`src/rtl/dsp_pair_accum.sv`:
```
// dsp_pair_accum
//   Two-lane vector accumulator behind a packed int8 DSP stage. Each accepted
//   beat carries two signed 16-bit products (lane AB and lane DB). Beats are
//   summed per lane until a beat with in_last=1 closes the vector. The sums,
//   the beat count and the per-lane saturation flags are then written to a
//   one-deep result stage that the consumer drains.
//
//   Optional feature (compile-time macro DSP_PAIR_ACC_SAT_EN):
//     defined   -> running sums clamp at the signed ACC_W limits and a sticky
//                  per-lane sat flag is reported with the vector.
//     undefined -> running sums wrap in two's complement; sat_ab/sat_db stay 0.
//
//   Handshakes: a transfer happens on a rising clk edge when valid and ready
//   are both high. Once valid is raised its payload is held until the
//   transfer. in_ready = ~out_valid | out_ready, so a pending result stalls
//   input and a beat can enter in the same cycle the result leaves.
//
//   Ports
//     clk, rst_n           clock, asynchronous active-low reset
//     in_valid/in_ready    input beat handshake
//     in_last              beat closes the current vector
//     prod_ab, prod_db     signed 16-bit products, one per lane
//     out_valid/out_ready  result handshake
//     acc_ab, acc_db       signed vector sums (ACC_W bits)
//     beat_cnt             beats in the reported vector (saturates at all-ones)
//     sat_ab, sat_db       lane saturated at least once in the reported vector
//     state_dbg            FSM state: 0 = IDLE, 1 = ACCUM
module dsp_pair_accum #(
  parameter int ACC_W = 32,
  parameter int CNT_W = 16
) (
  input  logic             clk,
  input  logic             rst_n,
  input  logic             in_valid,
  output logic             in_ready,
  input  logic             in_last,
  input  logic [15:0]      prod_ab,
  input  logic [15:0]      prod_db,
  output logic             out_valid,
  input  logic             out_ready,
  output logic [ACC_W-1:0] acc_ab,
  output logic [ACC_W-1:0] acc_db,
  output logic [CNT_W-1:0] beat_cnt,
  output logic             sat_ab,
  output logic             sat_db,
  output logic             state_dbg
);

  typedef enum logic {
    IDLE  = 1'b0,
    ACCUM = 1'b1
  } state_e;

  // Adds a sign-extended product to a running sum.
  // Returns {overflow_flag, new_sum}.
  function automatic logic [ACC_W:0] lane_add(input logic [ACC_W-1:0] base,
                                               input logic [15:0]      prod);
    logic [ACC_W:0]   wide;
    logic [ACC_W-1:0] sum;
    logic             ovf;
`ifdef DSP_PAIR_ACC_SAT_EN
    // One guard bit: the result overflowed when the two top bits disagree;
    // the guard bit then gives the true sign and picks the clamp value.
    wide = {base[ACC_W-1], base} + {{(ACC_W+1-16){prod[15]}}, prod};
    ovf  = wide[ACC_W] ^ wide[ACC_W-1];
    if (ovf) begin
      sum = wide[ACC_W] ? {1'b1, {(ACC_W-1){1'b0}}} : {1'b0, {(ACC_W-1){1'b1}}};
    end else begin
      sum = wide[ACC_W-1:0];
    end
`else
    wide = '0;
    sum  = base + {{(ACC_W-16){prod[15]}}, prod};
    ovf  = 1'b0;
`endif
    return {ovf, sum};
  endfunction

  state_e           state_q, state_d;
  logic [ACC_W-1:0] sum_ab_q, sum_ab_d;
  logic [ACC_W-1:0] sum_db_q, sum_db_d;
  logic [CNT_W-1:0] cnt_q, cnt_d;
  logic             run_sat_ab_q, run_sat_ab_d;
  logic             run_sat_db_q, run_sat_db_d;

  logic             out_valid_q, out_valid_d;
  logic [ACC_W-1:0] res_ab_q, res_ab_d;
  logic [ACC_W-1:0] res_db_q, res_db_d;
  logic [CNT_W-1:0] res_cnt_q, res_cnt_d;
  logic             res_sat_ab_q, res_sat_ab_d;
  logic             res_sat_db_q, res_sat_db_d;

  logic             accept;
  logic [ACC_W:0]   step_ab;
  logic [ACC_W:0]   step_db;
  logic [CNT_W-1:0] cnt_next;
  logic             sat_ab_next;
  logic             sat_db_next;

  always_comb begin
    state_d      = state_q;
    sum_ab_d     = sum_ab_q;
    sum_db_d     = sum_db_q;
    cnt_d        = cnt_q;
    run_sat_ab_d = run_sat_ab_q;
    run_sat_db_d = run_sat_db_q;
    out_valid_d  = out_valid_q;
    res_ab_d     = res_ab_q;
    res_db_d     = res_db_q;
    res_cnt_d    = res_cnt_q;
    res_sat_ab_d = res_sat_ab_q;
    res_sat_db_d = res_sat_db_q;

    in_ready = ~out_valid_q | out_ready;
    accept   = in_valid & in_ready;

    // A beat arriving in IDLE starts from zero, so no clear cycle is needed
    // between vectors; a lone 16-bit product can never overflow ACC_W >= 17.
    if (state_q == ACCUM) begin
      step_ab     = lane_add(sum_ab_q, prod_ab);
      step_db     = lane_add(sum_db_q, prod_db);
      cnt_next    = (cnt_q == {CNT_W{1'b1}}) ? cnt_q : cnt_q + CNT_W'(1);
      sat_ab_next = run_sat_ab_q | step_ab[ACC_W];
      sat_db_next = run_sat_db_q | step_db[ACC_W];
    end else begin
      step_ab     = lane_add('0, prod_ab);
      step_db     = lane_add('0, prod_db);
      cnt_next    = CNT_W'(1);
      sat_ab_next = step_ab[ACC_W];
      sat_db_next = step_db[ACC_W];
    end

    if (accept) begin
      sum_ab_d     = step_ab[ACC_W-1:0];
      sum_db_d     = step_db[ACC_W-1:0];
      cnt_d        = cnt_next;
      run_sat_ab_d = sat_ab_next;
      run_sat_db_d = sat_db_next;
      state_d      = in_last ? IDLE : ACCUM;
    end

    // A closing beat loads the result even while the previous one is being
    // taken in this cycle, keeping out_valid high back to back.
    if (accept && in_last) begin
      out_valid_d  = 1'b1;
      res_ab_d     = step_ab[ACC_W-1:0];
      res_db_d     = step_db[ACC_W-1:0];
      res_cnt_d    = cnt_next;
      res_sat_ab_d = sat_ab_next;
      res_sat_db_d = sat_db_next;
    end else if (out_valid_q && out_ready) begin
      out_valid_d  = 1'b0;
    end
  end

  always_ff @(posedge clk or negedge rst_n) begin
    if (!rst_n) begin
      state_q      <= IDLE;
      sum_ab_q     <= '0;
      sum_db_q     <= '0;
      cnt_q        <= '0;
      run_sat_ab_q <= 1'b0;
      run_sat_db_q <= 1'b0;
      out_valid_q  <= 1'b0;
      res_ab_q     <= '0;
      res_db_q     <= '0;
      res_cnt_q    <= '0;
      res_sat_ab_q <= 1'b0;
      res_sat_db_q <= 1'b0;
    end else begin
      state_q      <= state_d;
      sum_ab_q     <= sum_ab_d;
      sum_db_q     <= sum_db_d;
      cnt_q        <= cnt_d;
      run_sat_ab_q <= run_sat_ab_d;
      run_sat_db_q <= run_sat_db_d;
      out_valid_q  <= out_valid_d;
      res_ab_q     <= res_ab_d;
      res_db_q     <= res_db_d;
      res_cnt_q    <= res_cnt_d;
      res_sat_ab_q <= res_sat_ab_d;
      res_sat_db_q <= res_sat_db_d;
    end
  end

  assign out_valid = out_valid_q;
  assign acc_ab    = res_ab_q;
  assign acc_db    = res_db_q;
  assign beat_cnt  = res_cnt_q;
  assign sat_ab    = res_sat_ab_q;
  assign sat_db    = res_sat_db_q;
  assign state_dbg = state_q;

endmodule

```
`config.mk`:
```
export PLATFORM = ihp-sg13g2
export DESIGN_NAME = dsp_pair_accum
export DESIGN_NICKNAME = d
export VERILOG_FILES = /design/src/rtl/dsp_pair_accum.sv
export SDC_FILE = /design/constraint.sdc
export NUM_CORES = 1
export LEC_CHECK = 0
export ABC_AREA = 0
export ABC_CLOCK_PERIOD_IN_PS = 3450
export BUFFER_PORTS_ARGS = -buffer_cell sg13g2_buf_2
export CAP_MARGIN = 20
export CORE_MARGIN = 24
export CORE_UTILIZATION = 50
export DETAILED_ROUTE_END_ITERATION = 7
export GPL_ROUTABILITY_DRIVEN = 0
export HOLD_SLACK_MARGIN = 0.1
export PLACE_DENSITY = 0.69
export SLEW_MARGIN = 10
export SYNTH_ARGS = -nofsm -noshare
export SYNTH_HDL_FRONTEND = slang
export SYNTH_SLANG_ARGS = --single-unit
```
`constraint.sdc`:
```
create_clock -name clk -period 3.45 [get_ports clk]
set_input_delay 0 -clock clk [delete_from_list [all_inputs] [get_ports clk]]
set_output_delay 0 -clock clk [all_outputs]
set_load 0.02 [all_outputs]
```
Yosys cells after proc, flatten, opt, wreduce, memory -nomap -nowiden
Cells that the tools add are included.

operators by class
  add/subtract/negate cells = 3
  equal/unequal tests = 1
  multiplexer cells = 9
  bitwise logic cells = 3
  reduce and logical (&&, ||, !) cells = 3

operators with widths
  operator               count
  $add 32x32->32         2
  $mux 32                2
  $mux 16                2
  $add 16x1->16 const B  1
  $eq 16x16->1 const B   1
  $mux 1                 5
  $logic_and 1x1->1      2
  $reduce_bool 2->1      1
  $and 1x1->1            1
  $not 1->1              1
  $or 1x1->1             1

word-level totals
  register bits after elaboration = 166
  input port bits = 37
  output and inout port bits = 85
  logic and storage cells = 31

Depth between registers and ports, before layout
Gate-level depths: netlist of the first run.

  depth after elaboration = 5
  depth in mapped cells = 17
  gate-level depth less buffers = 10

Least setup slack after synthesis of the first run
No wires, ideal clock.

  kind = reg2reg
  start point = register sum_ab_q[2]
  end point = register res_ab_q[29], in the netlist acc_ab[29]
  setup time = 0.125 ns
  data arrival time = 1.794 ns
  required time = 3.325 ns
  path slack = 1.530 ns
  stages on the path, launching flop included = 16
  buffers on the path = 5
  period minus slack after synthesis = 1.920 ns
  path through = dfrbpq_1 > buf_16 > a21o_2 > a221oi_1 > nand4_1 > buf_4 > and2_1 > buf_4 > a221oi_1 > buf_2 > o21ai_1 > a22oi_1 > buf_4 > xnor2_1 > a21o_2 > nand3_1

on the way
  longest elaborated chain between the ends = 2

ends and longest elaborated chain
  item                    RTL line  text
  start, declared         80        logic [ACC_W-1:0] sum_ab_q, sum_ab_d;
  start signal, assigned  172       sum_ab_q <= sum_ab_d;
  $add 32x32->32          73        sum = base + {{(ACC_W-16){prod[15]}}, prod};
  $mux 32                 119       if (state_q == ACCUM) begin
  end signal, assigned    178       res_ab_q <= res_ab_d;
  end, declared           87        logic [ACC_W-1:0] res_ab_q, res_ab_d;

Every way passes these cells.
A chain may end at the register's enable or synchronous reset.

Worst setup path in the final report of the first run
Same ends and word-level chain as after synthesis.

==> flow_metrics.env, run 1 <==
export IMPL_cts_sink_count=166
export IMPL_finalPower_w=0.008675
export IMPL_status="finished with violations"
export IMPL_critPathLaunchType="flip-flop"
export IMPL_pwr_share_clk=0.239
export IMPL_hold_class="input port to flip-flop"
export IMPL_cts_root_buf="buf_8"
export IMPL_setup_viol=0
export IMPL_die_y_um=268.6
export IMPL_switching_share=0.3277
export IMPL_cts_tree="built"
export IMPL_ys_seq_elements=166
export IMPL_synth_cell_types=37
export IMPL_multiInputGateArea_mm2=0.01348
export IMPL_rsz0062_at_grt="no"
export IMPL_critPathMostFrequentCell="a221oi_1"
export IMPL_holdWs_ps=132.0
export IMPL_layout_drive_gt1_share=0.09335
export IMPL_coreArea_mm2=0.04747
export IMPL_p_leak_nw=1440
export IMPL_gr_usage_metal4=0.0001781
export IMPL_vias=13570
export IMPL_reg2reg_depth=11
export IMPL_nets=2047
export IMPL_slew_headroom=0.7764
export IMPL_finalWirelength_um=54820
export IMPL_cts_resized=0
export IMPL_endpoint_kind="flip-flop"
export IMPL_fin_crit_ps=2555
export IMPL_htreeDepth=5
export IMPL_critPathBufInv=1
export IMPL_whs_path_depth=4
export IMPL_grt_ovfl_total=0
export IMPL_drv_fanout=1
export IMPL_syn_to_final_growth_pct=9.563
export IMPL_ys_seq_area_frac=0.3341
export IMPL_die_w_um=268.6
export IMPL_ant_nets=0
export IMPL_first_iter_violations=877
export IMPL_nFillCells=2717
export IMPL_num_rows=57
export IMPL_gr_max_usage_layer="Metal2"
export IMPL_synth_top_area_share=0.3341
export IMPL_clk_pin_slew_ps=30
export IMPL_layout_setup_ws_ps=895.0
export IMPL_grt_max_degree=17
export IMPL_pwr_share_comb=0.343
export IMPL_cp_slowest_cell="nand4_1"
export IMPL_drc_errors=0
export IMPL_seq_power_share=0.418
export IMPL_drtPass1Iterations=4
export IMPL_critPathRequiredTime_ps=3700
export IMPL_ioPinCount=122
export IMPL_synth_flop_cell="dfrbpq_1"
export IMPL_port_buffers=121
export IMPL_syn_area_per_cell_um2=12.97
export IMPL_finalMaxSlewViolations=0
export IMPL_n_antenna_cell=0
export IMPL_postCtsSetupBuffers=0
export IMPL_use_metal2=0.2420
export IMPL_max_stage_delay_ps=420
export IMPL_maxCapViolations=0
export IMPL_synth_warnings=1
export IMPL_cp_cell_sequence="buf_1 -> and3_1 -> a221oi_1 -> nand4_1 -> and2_1 -> a221oi_1 -> o21ai_1 -> a22oi_1 -> xnor2_1 -> a21o_2 -> nand3_1"
export IMPL_grt_antenna_before_repair=0
export IMPL_grt_use_metal3=0.1574
export IMPL_dpl_worst_slack_ps=1010
export IMPL_synth_common_cells="o21ai_1, nand2_1, buf_1, dfrbpq_1, nor2_1"
export IMPL_dpl_hpwl_um=41980
export IMPL_viasPerCell=6.739
export IMPL_final_hold_viol_count=0
export IMPL_fmax_mhz=391.4
export IMPL_p_per_area_mw_per_mm2=325.3
export IMPL_wl_per_cell_um=27.22
export IMPL_post_synth_instance_area_mm2=0.02434
export IMPL_worstPathMaxFanout=8
export IMPL_taps=0
export IMPL_crit_arrival_ps=2800
export IMPL_synth_top_cell_by_area="dfrbpq_1"
export IMPL_skew_ps=9.523
export IMPL_peakVddDrop_uv=3195
export IMPL_regArea_mm2=0.008132
export IMPL_fin_tns_setup_ps=0
export IMPL_finalCritPeriodShare=0.7406
export IMPL_violations="fanout limit"
export IMPL_crit_cells=11
export IMPL_intPower_w=0.005831
export IMPL_synth_most_common_cell="o21ai_1"
export IMPL_worst_slew_pin_slew_ps=560.7
export IMPL_synth_area_top_cells="dfrbpq_1, o21ai_1, nand2_1, a21oi_1, buf_1"
export IMPL_critPathTopFamily="compound AO/OA/AOI/OAI gates"
export IMPL_critPathKind="flip-flop to flip-flop"
export IMPL_clk_latency_ps=370
export IMPL_p_switching_w=0.002843
export IMPL_grt_pass1_wl_um=86270
export IMPL_grt_pass1_vias=13200
export IMPL_synthCells=1877
export IMPL_start_util=0.5128
export IMPL_clock_path_buffers=3
export IMPL_cts_buffers=49
export IMPL_fp_dieArea_mm2=0.07217
export IMPL_syn_nets=1914
export IMPL_grt_total_usage=0.09780
[sequential cells by signal, indices dropped and copies added (netlist names), 16 cells and up]
signal    cells
cnt_q        16
acc_ab       32
acc_db       32
sum_db_q     32
beat_cnt     16
sum_ab_q     32
[metrics by stage]
step / std cells / util / area [um2]
floorplan: 1877 / - / 24340
global placement: 1918 / 0.5153 / 24460
detailed placement: 1918 / 0.5153 / 24460
CTS: 2014 / 0.5618 / 26670
global route: 2014 / 0.5618 / 26670
finish: 2014 / 0.5618 / 26670
[path summary, 6_finish.rpt]
check	start	endpoint	slack (ps)
min reg2reg	acc_db[16]	acc_db[16]	280
min in group asynchronous	rst_n	acc_ab[21]	260
max	sum_ab_q[2]	acc_ab[29]	890
min	prod_ab[15]	acc_ab[20]	130
max reg2reg	sum_ab_q[2]	acc_ab[29]	890
max in group asynchronous	rst_n	sum_ab_q[9]	2150
[kinds of logic (layout without fill, tap and decap cells)]
logic type | Yosys count | count (layout) | synth area share
AND/OR/NAND/NOR | 730 | 730 | 0.2619
AO/OA/AOI/OAI | 513 | 513 | 0.2114
buffers and inverters | 341 | 478 | 0.1123
flip-flops | 166 | 166 | 0.3341
XOR/XNOR | 101 | 101 | 0.06023
multiplexers | 26 | 26 | 0.02020
[layer usage]
| layer | routed length [um] | vias to the layer above |
|---|---|---|
| Metal2 | 27700 | 6351 |
| Metal1 | - | 6772 |
| Metal4 | 2541 | 2 |
| Metal3 | 24560 | 448 |
| Metal5 | 11 | - |
[layout make-up]
class	count	area share
clock buffers	49	0.05640
clock inverters	6	0.001225
inverters	77	0.01572
multi-input cells	1370	0.5053
flip-flops and latches	166	0.3049
repair buffers	346	0.1164
[worst reg2reg max path, delay by kind of cell, from the launching register on]
| family | cells | stage delay, ps |
|---|---|---|
| simple gates | 4 | 820 |
| compound gates | 5 | 1110 |
| xor+xnor | 1 | 170 |
| flops | 1 | 180 |
| buf+inv | 1 | 140 |
[power groups by stage]
stage	combinational, W	clock, W	sequential, W
after floorplan	0.00234	0	0.00357
after global placement	0.00283	0	0.00363
after detailed placement	0.00289	0	0.00364
after CTS	0.00295	0.00209	0.00363
after global routing	0.00328	0.00218	0.00368
final	0.00298	0.00207	0.00363
[placed cells by master (no fill, tap or decap), drive strengths merged, types with 62 or more instances in the layout]
cell and instances:
a21oi 156, buf 354, dfrbpq 166, inv 83, nand2 200, nand3 93, nor2 153, nor3 62
o21ai 241, xnor2 70
[timing repair]
item	4_1_cts	5_1_grt
hold buffers	41	0
hold endpoints to repair	75	0
setup endpoints to repair	0	0
Note: power is estimated with default switching activity, not from simulation.
==> inputs of run 2 (changes only) <==
ABC_CLOCK_PERIOD_IN_PS = 2300   (was 3450)
PLACE_DENSITY = 0.72   (was 0.69)
clock period = 2.3 ns   (was 3.45 ns; I/O delays follow)
==> run 2 against run 1 <==
The flow still finishes with violations (fanout limit); global-route usage rose by 0.055 points; hold slack improved by 63 ps; power rose by 50%; fmax rose by 18%; clock power rose by 50%; register-to-register slack got worse by 760 ps; final cell count rose by 1.5%; critical path depth rose by 2; highest routed layer unchanged.
==> flow_metrics.env, run 2 (synthesized netlist as in run 1, its figures left out) <==
export IMPL_status="finished with violations"
export IMPL_violations="fanout limit"
export IMPL_skew_ps=19.29
export IMPL_worstPathMaxFanout=7
export IMPL_ioPinCount=122
export IMPL_cp_cell_sequence="a21o_1 -> a221oi_1 -> o21ai_1 -> buf_2 -> a21oi_2 -> a21oi_1 -> nor4_1 -> buf_1 -> buf_1 -> mux2_1 -> nand2b_1 -> a22oi_1 -> o21ai_1"
export IMPL_grt_ovfl_total=0
export IMPL_worst_slew_pin_slew_ps=520.4
export IMPL_cts_tree="built"
export IMPL_grt_pass1_vias=13320
export IMPL_die_y_um=268.6
export IMPL_grt_total_usage=0.09835
export IMPL_layout_drive_gt1_share=0.09731
export IMPL_viasPerCell=6.661
export IMPL_final_hold_viol_count=0
export IMPL_drv_fanout=1
export IMPL_dpl_hpwl_um=42560
export IMPL_critPathBufInv=3
export IMPL_cts_buffers=49
export IMPL_final_cell_mix="o21ai_1, buf_1, nand2_1"
export IMPL_peakVddDrop_uv=10430
export IMPL_maxCapViolations=0
export IMPL_drc_errors=0
export IMPL_drtPass1Iterations=5
export IMPL_nFillCells=2688
export IMPL_crit_arrival_ps=2390
export IMPL_num_rows=57
export IMPL_max_stage_delay_ps=230
export IMPL_grt_max_degree=17
export IMPL_p_leak_nw=1428
export IMPL_critPathTopFamily="compound AO/OA/AOI/OAI gates"
export IMPL_n_antenna_cell=0
export IMPL_final_core_util=0.5671
export IMPL_endpoint_kind="flip-flop"
export IMPL_grt_pass1_wl_um=86800
export IMPL_cts_root_buf="buf_8"
export IMPL_cp_slowest_cell="dfrbpq_1"
export IMPL_fin_tns_setup_ps=0
export IMPL_wl_per_cell_um=26.95
export IMPL_coreArea_mm2=0.04747
export IMPL_clock_path_buffers=3
export IMPL_first_iter_violations=982
export IMPL_die_w_um=268.6
export IMPL_critPathRequiredTime_ps=2520
export IMPL_syn_to_final_growth_pct=10.60
export IMPL_fmax_mhz=461.1
export IMPL_ant_nets=0
export IMPL_critPathLaunchType="flip-flop"
export IMPL_clk_pin_slew_ps=30
export IMPL_nets=2078
export IMPL_dpl_cell_count=1944
export IMPL_clk_latency_ps=380
export IMPL_layout_commonest_cell="o21ai_1"
export IMPL_final_cells=2045
export IMPL_cts_sink_count=166
export IMPL_vias=13620
export IMPL_setup_viol=0
export IMPL_fp_dieArea_mm2=0.07217
export IMPL_finalMaxSlewViolations=0
export IMPL_port_buffers=121
export IMPL_grt_antenna_before_repair=0
export IMPL_p_per_area_mw_per_mm2=484.8
export IMPL_fin_crit_ps=2169
export IMPL_hold_class="input port to flip-flop"
export IMPL_critPathKind="flip-flop to flip-flop"
export IMPL_htreeDepth=5
export IMPL_start_util=0.5128
export IMPL_taps=0
export IMPL_finalWirelength_um=55110
export IMPL_finalCritPeriodShare=0.9430
export IMPL_slew_headroom=0.7924
run 2: layout make-up:
| class | instances | area [um2] | area share |
|---|---|---|---|
| Multi-Input combinational cell | 1370 | 13480 | 0.5009 |
| Clock inverter | 6 | 32.66 | 0.001213 |
| Sequential cell | 166 | 8132 | 0.3021 |
| Timing Repair Buffer | 377 | 3349 | 0.1244 |
| Inverter | 77 | 419.1 | 0.01557 |
| Clock buffer | 49 | 1504 | 0.05587 |
run 2: path summary, 6_finish.rpt:
kind	slack (ps)	cells after the start	startpoint	endpoint
worst max-delay path	130	13	sum_db_q[1]	acc_db[21]
worst min-delay path	190	3	in_last	state_dbg
worst max register to register	130	13	sum_db_q[1]	acc_db[21]
worst min register to register	270	1	run_sat_ab_q	run_sat_ab_q
max in group asynchronous	1190	5	rst_n	acc_ab[13]
min in group asynchronous	420	3	rst_n	sum_ab_q[31]
run 2: repair_timing:
action                                  4_1_cts  5_1_grt
hold endpoints to repair                     75        0
resized for setup                             0        2
setup buffers                                 0        7
endpoints found under the setup margin        0       26
hold buffers                                 39        0
run 2: power by group:
group	switching (W)	internal, W	total (W)
registers	0.000513	0.00496	0.00547
clock network	0.00103	0.00207	0.00310
logic	0.00274	0.00175	0.00448
run 2: worst min-delay path, cell delays in order:
cell and delay [ps]:
dlygate4sd3_1 340, buf_2 110, o21ai_1 70
run 2: per-layer routing:
metal	part of all wire	wire length (um)	global-route usage	vias up
Metal1	-	-	-	6833
Metal4	0.044	2410	0.002789	16
Metal5	0.0013	74	0	-
Metal3	0.45	24820	0.1591	448
Metal2	0.50	27800	0.2398	6325
run 2: metrics by stage:
step	worst slack (ps)	hold slack (ps)	cell area, um2	total power, W
6_report	131.2	194.6	26920	0.01305
5_1_grt	-26.16	203.4	26920	0.01376
4_1_cts	5.309	170.8	26840	0.01300
3_5_place_dp	70.38	200.8	24670	0.009828
3_3_place_gp	137.1	196.7	24670	0.009704
2_1_floorplan	380.1	82.16	24340	0.008872
==> inputs of run 3 (changes only) <==
ABC_AREA = 1   (was 0)
PLACE_DENSITY = 0.74   (was 0.72)
==> run 3 against run 2 <==
The run ends with fanout limit, setup timing unresolved; critical path depth rose by 17; utilization grew 8.3 points; die area shrank 22%; clock power decreased by 1%; combinational power increased by 2%; non-clock buffer count rose by 54; count of clock-buffer cells in the layout did not move; sequential power increased by 6.4%; first-iteration DRC count decreased by 51%.
==> flow_metrics.env, run 3 <==
export IMPL_synth_compound_gate_area_share=0.1227
export IMPL_cts_root_buf="buf_8"
export IMPL_hold_class="input port to async pin"
export IMPL_fin_crit_ps=2517
export IMPL_syn_to_final_growth_pct=27.21
export IMPL_vias=9437
export IMPL_synth_xor_area_frac=0.05834
export IMPL_ioPinCount=122
export IMPL_dpl_worst_slack_ps=-138.0
export IMPL_cts_buffers=49
export IMPL_grt_max_degree=17
export IMPL_drv_fanout=1
export IMPL_fp_dieArea_mm2=0.05630
export IMPL_synth_flop_cell="dfrbpq_1"
export IMPL_clock_path_buffers=3
export IMPL_status="finished with violations"
export IMPL_htreeDepth=5
export IMPL_final_core_util=0.6505
export IMPL_synth_area_top_cells="dfrbpq_1, nand2_1, a21oi_1, mux2_1, nor2_1"
export IMPL_grt_antenna_before_repair=0
export IMPL_timing_rr_start="sum_db_q[1]"
export IMPL_synth_common_cells="nand2_1, dfrbpq_1, nor2_1, a21oi_1, inv_1"
export IMPL_endpoint_kind="flip-flop"
export IMPL_synth_top_cell_by_area="dfrbpq_1"
export IMPL_synth_top_area_share=0.4540
export IMPL_die_y_um=237.3
export IMPL_worstPathMaxFanout=3
export IMPL_final_hold_viol_count=0
export IMPL_holdWs_ps=119.8
export IMPL_critPathMostFrequentCell="nand2_2"
export IMPL_finalMaxSlewViolations=0
export IMPL_ys_seq_elements=166
export IMPL_cts_sink_count=166
export IMPL_fmax_mhz=397.3
export IMPL_nets=1680
export IMPL_grt_ovfl_total=0
export IMPL_num_rows=49
export IMPL_layout_setup_ws_ps=-217.3
export IMPL_finalCritPeriodShare=1.094
export IMPL_maxCapViolations=0
export IMPL_taps=0
export IMPL_post_synth_instance_area_mm2=0.01791
export IMPL_critPathLaunchType="flip-flop"
export IMPL_cp_slowest_cell="dfrbpq_2"
export IMPL_ant_nets=0
export IMPL_coreArea_mm2=0.03503
export IMPL_r2r_slack_ps=-220
export IMPL_peakVddDrop_uv=19490
export IMPL_violations="fanout limit, setup timing"
export IMPL_viasPerCell=5.730
export IMPL_drtPass1Iterations=4
export IMPL_slew_headroom=0.8987
export IMPL_synth_most_common_cell="nand2_1"
export IMPL_reg2reg_depth=30
export IMPL_wl_metal3_um=16040
export IMPL_finalPower_w=0.01346
export IMPL_grt_pass1_wl_um=62180
export IMPL_wl_per_cell_um=23.72
export IMPL_p_leak_nw=938.6
export IMPL_p_per_area_mw_per_mm2=590.8
export IMPL_max_stage_delay_ps=200
export IMPL_crit_arrival_ps=2770
export IMPL_clk_pin_slew_ps=30
export IMPL_grt_total_usage=0.09344
export IMPL_port_buffers=121
export IMPL_synthCells=1215
export IMPL_r2r_end="sum_db_q[29]"
export IMPL_start_util=0.5114
export IMPL_wl_metal4_um=2073
export IMPL_grt_pass1_vias=9533
export IMPL_synth_simple_gate_area_frac=0.2382
export IMPL_setup_viol=43
export IMPL_skew_ps=10.17
export IMPL_drc_errors=0
export IMPL_cts_tree="built"
export IMPL_synth_cell_types=29
export IMPL_synth_warnings=1
export IMPL_die_w_um=237.3
export IMPL_fin_tns_setup_ps=-4919
export IMPL_layout_drive_gt1_share=0.1979
export IMPL_ys_seq_area_frac=0.4540
export IMPL_finalWirelength_um=39070
export IMPL_clk_latency_ps=370
export IMPL_critPathKind="flip-flop to flip-flop"
export IMPL_wl_metal2_um=20950
export IMPL_n_antenna_cell=0
export IMPL_critPathRequiredTime_ps=2550
export IMPL_synth_mux_area_fraction=0.05773
export IMPL_synth_comb_area_leader="simple AND/OR/NAND/NOR gates"
export IMPL_worst_slew_pin_slew_ps=254.1
export IMPL_dpl_hpwl_um=27410
export IMPL_rsz0062_at_grt="yes"
export IMPL_final_cell_mix="buf_1, nand2_1, dfrbpq_1"
export IMPL_layout_commonest_cell="buf_1"
export IMPL_syn_nets=1252
export IMPL_syn_area_per_cell_um2=14.74
export IMPL_first_iter_violations=483
[run 3: per-stage QoR]
step	instances	instance area (um2)
floorplan	1215	17910
global placement	1444	19560
detailed placement	1444	19560
CTS	1658	22640
global route	1647	22790
finish	1647	22790
[run 3: cell type report]
cell class | count | area, um2
fillers | 1710 | 12240
multi-input cells | 885 | 8722
inverters | 110 | 604.2
flip-flops and latches | 166 | 8143
clock inverters | 6 | 32.66
repair buffers | 431 | 3781
clock buffers | 49 | 1504
[run 3: per-layer routing]
| metal | vias to the layer above | share of wire | global-route usage |
|---|---|---|---|
| Metal1 | 4919 | - | - |
| Metal2 | 4227 | 0.54 | 0.2399 |
| Metal3 | 291 | 0.41 | 0.1391 |
| Metal4 | 0 | 0.053 | 0.006176 |
| Metal5 | - | 0 | 0 |
[run 3: how the worst max path moves through the flow]
| stage | startpoint | endpoint | slack [ps] | depth (start not counted) |
|---|---|---|---|---|
| 2_1_floorplan | sum_db_q[0] | acc_db[30] | 110 | 31 |
| 3_3_place_gp | sum_db_q[0] | sum_db_q[29] | -50 | 29 |
| 3_5_place_dp | sum_db_q[0] | sum_db_q[30] | -140 | 31 |
| 4_1_cts | sum_db_q[0] | acc_db[30] | -140 | 31 |
| 5_1_grt | sum_db_q[0] | acc_db[30] | -430 | 31 |
| 6_report | sum_db_q[1] | sum_db_q[29] | -220 | 30 |
[run 3: logic make-up after synthesis]
| family | Yosys count |
|---|---|
| mux | 57 |
| compound gates | 239 |
| simple gates | 517 |
| flops | 166 |
| buf+inv | 164 |
| xor+xnor | 72 |
[run 3: repair_timing]
item / 4_1_cts / 5_1_grt
gates resized for setup: 16 / 56
hold endpoints to repair: 65 / 0
hold buffers: 36 / 0
pin swaps: 8 / 29
gates cloned: 0 / 0
setup buffers: 123 / 49
setup endpoints to repair: 29 / 96
[run 3: report_power, final]
part / switching [W] / internal, W
Combinational: 0.00249 / 0.00208
Clock: 0.000993 / 0.00207
Sequential: 0.000511 / 0.00531
Total: 0.00400 / 0.00946
[run 3: critical path: cells and delay by family, from the launching register on]
kind / cells / cell delay, ps
AND/OR/NAND/NOR: 25 / 1580
AO/OA/AOI/OAI: 2 / 330
flip-flops: 1 / 200
multiplexers: 1 / 140
buffers and inverters: 1 / 80
XOR/XNOR: 1 / 70
